<file path="src/rtl/axis_fetch_addr_gen.sv">
// Fetch-address generator: emits a strided address stream on an AXI-Stream
// master port and flushes the downstream FIFO with a one-cycle invalidate
// pulse whenever a redirect loads a new base address.
module axis_fetch_addr_gen #(
    parameter int unsigned TDATA_WIDTH = 32,
    parameter logic [TDATA_WIDTH-1:0] RESET_ADDR = '0,
    parameter logic [TDATA_WIDTH-1:0] STRIDE = TDATA_WIDTH'(4),
    parameter int unsigned CNT_WIDTH = 8
) (
    input  logic                   clk,
    input  logic                   rst,
    input  logic                   redirect_valid,
    input  logic [TDATA_WIDTH-1:0] redirect_addr,
    input  logic                   halt,
    output logic                   mif_tvalid,
    output logic [TDATA_WIDTH-1:0] mif_tdata,
    input  logic                   mif_tready,
    output logic                   invalidate,
    output logic [CNT_WIDTH-1:0]   beat_count
);

    typedef enum logic [1:0] {
        StReset,
        StRun,
        StHalt
    } state_e;

    state_e                 state_q, state_d;
    logic                   tvalid_q, tvalid_d;
    logic [TDATA_WIDTH-1:0] tdata_q, tdata_d;
    logic                   inval_q, inval_d;
    logic [CNT_WIDTH-1:0]   count_q, count_d;
    logic                   handshake;

    assign handshake = tvalid_q & mif_tready;

    // Next-state and next-output computation; redirect overrides address/count updates.
    always_comb begin
        state_d  = state_q;
        tdata_d  = tdata_q;
        count_d  = count_q;
        inval_d  = 1'b0;

        unique case (state_q)
            StReset: begin
                state_d = halt ? StHalt : StRun;
            end
            StRun: begin
                if (handshake) begin
                    tdata_d = tdata_q + STRIDE;
                    if (count_q != '1) begin
                        count_d = count_q + 1'b1;
                    end
                    // A pending beat is never withdrawn: halt is only honoured on acceptance.
                    if (halt) begin
                        state_d = StHalt;
                    end
                end
            end
            StHalt: begin
                state_d = halt ? StHalt : StRun;
            end
            default: state_d = StReset;
        endcase

        // A beat accepted in the redirect cycle is flushed downstream, so it
        // neither advances the address nor counts.
        if (redirect_valid) begin
            tdata_d = redirect_addr;
            count_d = '0;
            inval_d = 1'b1;
        end

        tvalid_d = (state_d == StRun);
    end

    // Registered state and outputs with synchronous reset.
    always_ff @(posedge clk) begin
        if (rst) begin
            state_q  <= StReset;
            tvalid_q <= 1'b0;
            tdata_q  <= RESET_ADDR;
            inval_q  <= 1'b0;
            count_q  <= '0;
        end else begin
            state_q  <= state_d;
            tvalid_q <= tvalid_d;
            tdata_q  <= tdata_d;
            inval_q  <= inval_d;
            count_q  <= count_d;
        end
    end

    assign mif_tvalid = tvalid_q;
    assign mif_tdata  = tdata_q;
    assign invalidate = inval_q;
    assign beat_count = count_q;

endmodule

</file>
<file path="config.mk">
export PLATFORM = ihp-sg13g2
export DESIGN_NAME = axis_fetch_addr_gen
export DESIGN_NICKNAME = d
export VERILOG_FILES = /design/src/rtl/axis_fetch_addr_gen.sv
export SDC_FILE = /design/constraint.sdc
export NUM_CORES = 1
export LEC_CHECK = 0
export BUFFER_PORTS_ARGS = -buffer_cell sg13g2_buf_2
export CAP_MARGIN = 10
export CORE_MARGIN = 20
export CORE_UTILIZATION = 53
export DETAILED_ROUTE_END_ITERATION = 10
export PLACE_DENSITY = 0.82
export SLEW_MARGIN = 20
export SYNTH_ARGS = -nofsm -noshare
export SYNTH_HDL_FRONTEND = slang
export SYNTH_SLANG_ARGS = --single-unit
</file>
<file path="constraint.sdc">
create_clock -name clk -period 1.4 [get_ports clk]
set_input_delay 0.21 -clock clk [delete_from_list [all_inputs] [get_ports clk]]
set_output_delay 0.21 -clock clk [all_outputs]
set_load 0.1 [all_outputs]
</file>
**After elaboration in Yosys (flattened, before gate mapping)**

Index checks and enable logic that the tools add are counted.
Widths: inputs -> output; s select.

- Add/sub/neg operators: 2
- Equal/unequal tests: 4
- Multiplexer cells: 8
- Bitwise operators: 1
- Reductions and logical operators: 7

Operators by type and width:

| kind | count |
|---|---|
| $mux 32 | 3 |
| $add 32x3->32 const B | 1 |
| $add 8x1->8 const B | 1 |
| $ne 8x8->1 const B | 1 |
| $mux 2 | 3 |
| $eq 2x1->1 const B | 2 |
| $pmux 2 s2 | 1 |
| $reduce_bool 2->1 | 2 |
| $reduce_or 2->1 | 2 |
| $reduce_and 3->1 | 1 |
| $eq 2x2->1 const B | 1 |
| $logic_not 2->1 | 1 |
| $reduce_and 2->1 | 1 |
| $and 1x1->1 | 1 |
| $mux 1 | 1 |

- Register bits after elaboration: 44
- Output and inout bits: 42
- Word-level logic and storage cells: 27

**Logic depth before layout (Yosys ltp)**

Gate-level depths: netlist (run 1).

- Depth after elaboration: 4
- Mapped depth: 7

**Worst setup path after synthesis (run 1)**

Ideal clock, no wire load.

- Kind: reg-to-reg
- Start: register tdata_q[5], in the netlist mif_tdata[5]
- End: register tdata_q[28], in the netlist mif_tdata[28]
- Setup time: 129 ps
- Data arrival time: 1525 ps
- Required time: 1271 ps
- Slack: -254 ps
- Cell stages (with the launch flop): 7
- Path buffers: 1
- Period minus slack after synthesis: 1654 ps
- Cell sequence: dfrbpq_1 > nand4_1 > or3_1 > buf_2 > nor4_1 > mux2_1 > nor3_1

- Longest elaborated chain between the ends: 4

Ends and longest elaborated chain:

| what | line | text |
|---|---|---|
| start: declaration | 30 | `logic [TDATA_WIDTH-1:0] tdata_q, tdata_d;` |
| start signal: assignment | 88 | `tdata_q <= tdata_d;` |
| $add 32x3->32 | 50 | `tdata_d = tdata_q + STRIDE;` |
| $mux 32 | 49 | `if (handshake) begin` |
| $mux 32 | 44 | `unique case (state_q)` |
| $mux 32 | 68 | `if (redirect_valid) begin` |

No other way between the ends. The select of a mux whose other input is x is not followed.
A chain may end at the register's enable or synchronous reset.

**Final worst setup path (run 1)**

- Start: register tdata_q[10], in the netlist mif_tdata[10]
- End: register tdata_q[24], in the netlist mif_tdata[24]

Same word-level chain as after synthesis.

==> results.yml, run 1 <==
status:
  status: "complete, no violations"
detailed_routing:
  first_pass_iters: 4
  metal4_length_um: 322
  first_iter_violations: 153
  vias_per_cell: 5.262
  wl_metal3_um: 3965
  drt_wl_total_um: 9466
  wl_per_cell_um: 22.75
  ant_nets: 0
  vias: 2189
  route.detailed.drc: 0
  wl_metal2_um: 5178
sta:
  finalHoldViolCount: 0
  totalNegativeSetupSlack_ps: 0
  fmax_mhz: 779.7
  fin_ws_ps: 117.5
  setup_viol: 0
  period_share_pct: 91.60
  grt_setup_unrepaired: "false"
  tightest_slew_ps: 374.1
  slew_headroom_pct: 85.08
  drv_slew: 0
  drv_fanout: 0
  min_period_ps: 1282
  hold_slack_ps: 135.4
  skew_ps: 8.863
final_layout:
  diodes: 0
  multi_input_area_mm2: 0.002121
  seq_area_mm2: 0.002152
  drive_gt1_share_pct: 30.05
  fin_nets: 448
  syn_to_final_growth_pct: 29.86
  fill_cells: 386
logic_synthesis:
  yosys_warnings: 1
  yosys.area.top_type: "dfrbpq_1"
  synthCells: 271
  synth-simple-area-share_pct: 27.38
  ys.flop_type: "dfrbpq_1"
  synth.ff_latch_count: 43
  synth_compound_area_share_pct: 10.10
  synth_xor_xnor_area_share_pct: 8.577
  synth_most_common_cell: "dfrbpq_1"
  synthTopCellsByCount: "dfrbpq_1, nand2_1, o21ai_1"
  synth.distinct_cells: 28
  synthTopCellsByArea: "dfrbpq_1, o21ai_1, nand2_1"
  synth_top_area_share_pct: 47.88
  synth_comb_area_leader: "simple AND/OR/NAND/NOR gates"
  syn_area_mm2: 0.004400
  synthMuxAreaShare_pct: 1.649
  syn_avg_cell_area_um2: 16.24
  ys_seq_area_share_pct: 47.88
clock_tree:
  cts_tree: "done"
  cts.sinks: 43
  ctsLongestPathBuffers: 2
  cts_root_buffer: "buf_4"
  clkLatencyLatePin_ps: 230
  clk_pin_slew_ps: 50
  htree_num_levels: 3
  cts_buffers: 9
worst_setup_path:
  path_common_cell: "nand4_1"
  regToRegSetupSlack_ps: 120
  path_cells: "nand4_1 -> nor4_2 -> nand4_1 -> xor2_1 -> o21ai_1"
  cp-end-kind: "flip-flop"
  r2r_end: "mif_tdata[24]"
  cp-start-kind: "flip-flop"
  worstPathRequired_ps: 1490
  crit_arrival_ps: 1380
  max_stage_delay_ps: 330
  r2r_cells: 5
  crit_fanout: 8
  worst_path_max_delay_cell: "nor4_2"
  r2r_start: "mif_tdata[10]"
  path_class: "reg2reg"
die:
  die_w_um: 131.1
  start_util_pct: 55.79
  tapCellCount: 0
  ios: 79
  num_rows: 23
  coreArea_mm2: 0.007887
  dieArea_mm2: 0.01719
  fp.dieH_um: 131.1
power_and_ir_drop:
  p_per_area_mw_per_mm2: 482.8
  p_leak_nw: 163.5
  max-vdd-ir-drop_mv: 9.366
min_path:
  hold_path_depth: 2
  hold_path_class: "in2reg"
  hold_start: "halt"
  holdPathEnd: "state_q[0]"
global_routing:
  grt_use_total_pct: 7.732
  grt_max_degree: 9
  grt_pass1_wl_um: 14900
  antenna_found_initial: 0
  grt_overflow: 0
  grt_pass1_vias: 2298
placed_design:
  pre_cts_ws_ps: 84.44
  dp_hpwl_um: 7585
  gp_congestion: 0.5400
  io_buffers: 78
run:
  maxCapViolCount: 0
## flip-flops by register name (all words and copies together) (netlist names)
register / flops
invalidate: 1
state_q: 2
mif_tdata: 32
beat_count: 8
## metal layers
metal	share of wire [%]	vias to the layer above	GRT usage, %
Metal2	55	936	20.16
Metal3	42	36	11.49
Metal4	3.4	0	0.4632
Metal5	0	-	0
Metal1	-	1217	-
## per-stage QoR
stage | cells | cell area (µm²) | util (%) | power (W)
final | 416 | 5714 | 72.44 | 0.002759
after global routing | 416 | 5714 | 72.44 | 0.002848
after CTS | 415 | 5703 | 72.30 | 0.002778
after detailed placement | 399 | 5530 | 70.12 | 0.002226
after global placement | 399 | 5530 | 70.12 | 0.002219
after floorplan | 313 | 4777 | - | 0.002107
## kinds of logic after synthesis
| logic type | count (synthesis) |
|---|---|
| other | 1 |
| AO/OA/AOI/OAI | 47 |
| multiplexers | 4 |
| XOR/XNOR | 26 |
| buffers and inverters | 26 |
| flip-flops | 43 |
| AND/OR/NAND/NOR | 124 |
## critical path, delay by kind of cell, from the launching register on
kind / cells / cell delay (ps)
xor+xnor: 1 / 130
simple gates: 3 / 710
compound gates: 1 / 80
flops: 1 / 220
## power breakdown
part	internal, W	switching (W)
combinational	0.000110	0.000312
sequential	0.00174	0.0000424
clock	0.000263	0.000291
total	0.00211	0.000645
## cell type report
cell class,instances,share of cell area (%)
inverter,11,1.048
clock buffer,11,2.540
tie,43,5.462
clock inverter,5,0.4763
sequential,43,37.66
multi-input combinational,201,37.12
timing repair buffer,102,15.69
## layout by cell type, fill, tap and decap left out, drive strengths merged
cell    synthesis  layout
a21o            2       2
a21oi          20      20
a221oi          2       2
and2            9       9
and3            3       3
and4            6       6
buf            15     113
dfrbpq         43      43
inv            11      16
mux2            4       4
nand2          28      28
nand2b          4       4
nand3          13      13
nand3b          1       1
nand4           8       8
nor2           17      17
nor2b           4       4
nor3           15      15
nor4           11      11
o21ai          23      23
or2             1       1
or3             4       4
tiehi           1      43
xnor2          12      12
xor2           14      14
## worst max path at each step
stage / start / to / slack [ps]
detailed placement: mif_tready / mif_tdata[11] / 80
CTS: mif_tdata[10] / mif_tdata[24] / 90
finish: mif_tdata[10] / mif_tdata[24] / 120
global route: state_q[0] / mif_tdata[11] / 10
global placement: mif_tready / mif_tdata[11] / 130
floorplan: mif_tdata[18] / mif_tdata[27] / -20
## repair_timing
| action | CTS | global route |
|---|---|---|
| gates resized for setup | 0 | 2 |
| setup endpoints to repair | 0 | 4 |
| setup buffers | 0 | 1 |
| hold buffers | 0 | 0 |
No activity file was read; power rests on OpenSTA's default activity.
==> run 2: changes to the inputs <==
--- a/config.mk
+++ b/config.mk
@@ -11,6 +11,7 @@
 export CORE_UTILIZATION = 53
 export DETAILED_ROUTE_END_ITERATION = 10
 export PLACE_DENSITY = 0.82
+export SKIP_CTS_REPAIR_TIMING = 1
 export SLEW_MARGIN = 20
 export SYNTH_ARGS = -nofsm -noshare
 export SYNTH_HDL_FRONTEND = slang
==> constraint.sdc (replaced) <==
create_clock -name clk -period 1.4 [get_ports clk]
set_input_delay 0.21 -clock clk [delete_from_list [all_inputs] [get_ports clk]]
set_output_delay 0.21 -clock clk [all_outputs]
set_load 0.05 [all_outputs]
==> run 2 against run 1 <==
  * Wire length is 0.21% lower
  * First-iteration DRC count is 24% lower
  * Clock skew is 3.9 ps lower
  * Worst hold slack worse by 12 ps
  * Cell area hardly changed
  * Via count is 3.1% higher
  * Power is 3.8% lower
  * Non-clock buffer count is 4 higher
  * Die area stayed put
  * Flip-flop and latch count stayed put
  * Combinational power is 25% lower
  * Final cell count is 0.96% higher
  * Critical path type unchanged
  * Critical endpoint is now mif_tdata[31]
  * Largest cell class unchanged
==> results.yml, run 2 (synthesis results as in run 1) <==
global_routing:
  grt_pass1_wl_um: 14580
  grt_max_degree: 9
  grt_overflow: 0
  grt_pass1_vias: 2281
  grt_use_total_pct: 7.592
  antenna_found_initial: 0
worst_setup_path:
  worst_path_max_delay_cell: "dfrbpq_2"
  r2r_end: "mif_tdata[31]"
  crit_end: "mif_tdata[31]"
  cp_num_buf_inv: 1
  worstPathRequired_ps: 1510
  cpLargestDelayFamily: "simple AND/OR/NAND/NOR gates"
  r2r_cells: 6
  cp-start-kind: "flip-flop"
  max_stage_delay_ps: 220
  crit_start: "mif_tdata[5]"
  r2r_start: "mif_tdata[5]"
  crit_arrival_ps: 1450
  regToRegSetupSlack_ps: 60
  cp_num_cells: 6
  crit_fanout: 5
  path_class: "reg2reg"
  path_cells: "nand4_1 -> or3_1 -> buf_1 -> nor4_1 -> mux2_1 -> nor2_1"
  cp-end-kind: "flip-flop"
power_and_ir_drop:
  internal-power_w: 0.002111
  p_comb_share_pct: 12.0
  swShare_pct: 20.50
  p_leak_nw: 165.6
  p_sw_w: 0.0005442
  max-vdd-ir-drop_mv: 5.763
  pwr-share-clk_pct: 21.0
  p_seq_share_pct: 67.1
  p_per_area_mw_per_mm2: 464.5
final_layout:
  drive_gt1_share_pct: 27.38
  final_common_cell: "buf_2"
  diodes: 0
  seq_area_mm2: 0.002143
  mostFrequentLayoutCells: "buf_2, tiehi, nand2_1, buf_1"
  syn_to_final_growth_pct: 29.90
  multi_input_area_mm2: 0.002099
  fin_cells: 420
  fin_area_mm2: 0.005715
  largest_register_ffs: 32
  fin_nets: 452
  fill_cells: 385
status:
  status: "complete, no violations"
die:
  ios: 79
  coreArea_mm2: 0.007887
  dieArea_mm2: 0.01719
  tapCellCount: 0
  fp.dieH_um: 131.1
  die_w_um: 131.1
  start_util_pct: 55.79
  num_rows: 23
clock_tree:
  cts.sinks: 43
  htree_num_levels: 3
  ctsLongestPathBuffers: 2
  cts_tree: "done"
  clk_pin_slew_ps: 50
  clkLatencyLatePin_ps: 230
  cts_root_buffer: "buf_4"
  cts_buffers: 9
min_path:
  hold_path_class: "in2reg"
detailed_routing:
  ant_nets: 0
  wl_per_cell_um: 22.49
  vias: 2256
  first_pass_iters: 4
  drt_wl_total_um: 9446
  first_iter_violations: 116
  vias_per_cell: 5.371
  route.detailed.drc: 0
sta:
  fmax_mhz: 748.3
  period_share_pct: 95.46
  finalHoldViolCount: 0
  skew_ps: 5.004
  setup_viol: 0
  grt_setup_unrepaired: "true"
  min_period_ps: 1336
  drv_slew: 0
  totalNegativeSetupSlack_ps: 0
  tightest_slew_ps: 321.6
  slew_headroom_pct: 87.17
  drv_fanout: 0
run:
  maxCapViolCount: 0
placed_design:
  dp_hpwl_um: 7548
  io_buffers: 78
  gp_congestion: 0.5370
  placed_cell_area_mm2: 0.005527
  placed_cells: 402
## run 2: metrics by stage
step                      total power (W)  utilization [%]  hold slack (ps)  worst slack [ps]
after floorplan                  0.001997                -            277.3             2.754
after global placement           0.002110            70.07            288.8             113.3
after detailed placement         0.002117            70.07            292.0             69.00
after CTS                        0.002666            72.26            114.7             56.58
after global routing             0.002736            72.46            108.2            -14.27
final                            0.002655            72.46            123.4             63.60
## run 2: final cells by class
cell class | instances | area share [%]
Sequential cell | 43 | 37.49
Multi-Input combinational cell | 201 | 36.73
Timing Repair Buffer | 106 | 16.25
Tie cell | 43 | 5.460
Clock buffer | 11 | 2.540
Inverter | 11 | 1.048
Clock inverter | 5 | 0.4762
## run 2: worst min path at each step
stage / start / to / slack, ps / cells after the start
3_3_place_gp: mif_tdata[0] / mif_tdata[0] / 290 / 2
3_5_place_dp: state_q[1] / state_q[0] / 290 / 1
5_1_grt: halt / state_q[0] / 110 / 2
2_1_floorplan: state_q[1] / state_q[0] / 280 / 1
4_1_cts: halt / state_q[0] / 110 / 2
6_report: halt / state_q[0] / 120 / 2
## run 2: layer usage
| layer | vias up | routed length [µm] | global-route usage, % |
|---|---|---|---|
| Metal5 | - | 0 | 0 |
| Metal4 | 0 | 185 | 0 |
| Metal3 | 42 | 3925 | 10.86 |
| Metal2 | 989 | 5334 | 20.82 |
| Metal1 | 1225 | - | - |
## run 2: power by group through the flow
stage / sequential, W / clock (W) / combinational, W
finish: 0.00178 / 0.000557 / 0.000318
global route: 0.00178 / 0.000608 / 0.000342
CTS: 0.00178 / 0.000569 / 0.000318
detailed placement: 0.00180 / 0 / 0.000317
global placement: 0.00180 / 0 / 0.000312
floorplan: 0.00189 / 0 / 0.000108
## run 2: worst register-to-register path, delay by kind of cell (launching register included)
kind | cells | stage delay (ps)
simple gates | 4 | 650
mux | 1 | 210
buf+inv | 1 | 150
flops | 1 | 220
==> run 3: changes to the inputs <==
--- a/config.mk
+++ b/config.mk
@@ -7,6 +7,7 @@
 export LEC_CHECK = 0
 export BUFFER_PORTS_ARGS = -buffer_cell sg13g2_buf_2
 export CAP_MARGIN = 10
+export CORE_ASPECT_RATIO = 0.75
 export CORE_MARGIN = 20
 export CORE_UTILIZATION = 53
 export DETAILED_ROUTE_END_ITERATION = 10
==> run 3 against run 2 <==
  * Combinational power barely moved
  * Sequential power about the same
  * Final cell count unchanged
  * Largest cell class unchanged
==> results.yml, run 3 (synthesis results as in run 1) <==
die:
  dieArea_mm2: 0.01727
  coreArea_mm2: 0.007911
  num_rows: 20
  ios: 79
  fp.dieH_um: 118.9
  tapCellCount: 0
  die_w_um: 145.2
  start_util_pct: 55.62
final_layout:
  drive_gt1_share_pct: 28.10
  diodes: 0
  fill_cells: 402
  syn_to_final_growth_pct: 30.35
  largest_register_ffs: 32
  fin_nets: 452
  final_common_cell: "buf_2"
  fin_cells: 420
  fin_area_mm2: 0.005735
  mostFrequentLayoutCells: "buf_2, tiehi, nand2_1"
placed_design:
  io_buffers: 78
  dp_hpwl_um: 8174
  gp_congestion: 0.5468
  placed_cells: 403
  placed_cell_area_mm2: 0.005545
min_path:
  hold_start: "halt"
  hold_path_class: "in2reg"
  holdPathEnd: "state_q[0]"
  hold_path_depth: 2
clock_tree:
  cts_tree: "done"
  cts_root_buffer: "buf_4"
  cts_buffers: 9
  ctsLongestPathBuffers: 2
  cts.sinks: 43
  htree_num_levels: 3
  clkLatencyLatePin_ps: 230
  clk_pin_slew_ps: 50
global_routing:
  grt_use_total_pct: 8.152
  grt_pass1_wl_um: 15580
  grt_max_degree: 9
  antenna_found_initial: 0
  grt_pass1_vias: 2388
  grt_overflow: 0
sta:
  skew_ps: 6.807
  period_share_pct: 94.74
  totalNegativeSetupSlack_ps: 0
  finalHoldViolCount: 0
  setup_viol: 0
  drv_slew: 0
  grt_setup_unrepaired: "false"
  min_period_ps: 1326
  tightest_slew_ps: 364.9
  slew_headroom_pct: 85.45
  drv_fanout: 0
  hold_slack_ps: 123.0
  fmax_mhz: 754.0
power_and_ir_drop:
  finalPower_w: 0.002651
  p_per_area_mw_per_mm2: 462.3
  max-vdd-ir-drop_mv: 5.062
  p_leak_nw: 161.2
worst_setup_path:
  r2r_cells: 6
  worstPathRequired_ps: 1510
  r2r_end: "mif_tdata[31]"
  crit_arrival_ps: 1440
  path_class: "reg2reg"
  crit_fanout: 6
  cp-end-kind: "flip-flop"
  regToRegSetupSlack_ps: 70
  cp-start-kind: "flip-flop"
  r2r_start: "mif_tdata[4]"
detailed_routing:
  ant_nets: 0
  first_iter_violations: 77
  vias: 2291
  wl_per_cell_um: 23.83
  first_pass_iters: 4
  vias_per_cell: 5.455
  drt_wl_total_um: 10010
  route.detailed.drc: 0
run:
  maxCapViolCount: 0
status:
  status: "complete, no violations"
[run 3: changes by cell type in the layout (fill, tap and decap cells not counted)]
cell	change
buf_1	-3
dfrbpq_1	+1
nor4_2	+1
nor4_1	-1
buf_4	+1
dfrbpq_2	-1
buf_2	+2
[run 3: worst max-delay path, stage by stage (launching register included)]
cell and delay (ps):
dfrbpq_2 210, nand4_1 160, or3_1 250, buf_2 140
nor4_1 200, mux2_1 200, nor2_1 50
[run 3: final cells by class]
cell class                 instances  area (µm²)  share of cell area [%]
sequential                        43        2141                   37.33
multi-input combinational        201        2110                   36.79
timing repair buffer             106       939.9                   16.39
tie                               43       312.1                   5.441
clock buffer                      11       145.2                   2.531
inverter                          11       59.88                   1.044
clock inverter                     5       27.22                  0.4745
[run 3: how the worst max path moves through the flow]
stage	from	end	depth (start not counted)
detailed placement	mif_tdata[6]	mif_tdata[31]	6
global route	mif_tdata[4]	mif_tdata[11]	8
finish	mif_tdata[4]	mif_tdata[31]	6
CTS	mif_tdata[6]	mif_tdata[31]	6
global placement	mif_tdata[5]	mif_tdata[31]	6
floorplan	mif_tdata[22]	mif_tdata[28]	5
[run 3: power breakdown]
part           switching [W]  internal [W]
sequential         0.0000456       0.00174
combinational       0.000207      0.000110
clock               0.000288      0.000263
[run 3: layer usage]
metal	vias to the layer above	track usage [%]	wire length, µm
Metal1	1228	-	-
Metal4	0	0.1648	248
Metal2	1028	21.13	5395
Metal3	35	12.50	4364
Metal5	-	0	0
[run 3: metrics by stage]
stage                     util, %  setup slack, ps
after floorplan                 -            2.754
after global placement      70.09            106.0
after detailed placement    70.09            57.52
after CTS                   72.27            36.25
after global routing        72.50            3.957
final                       72.50            73.67
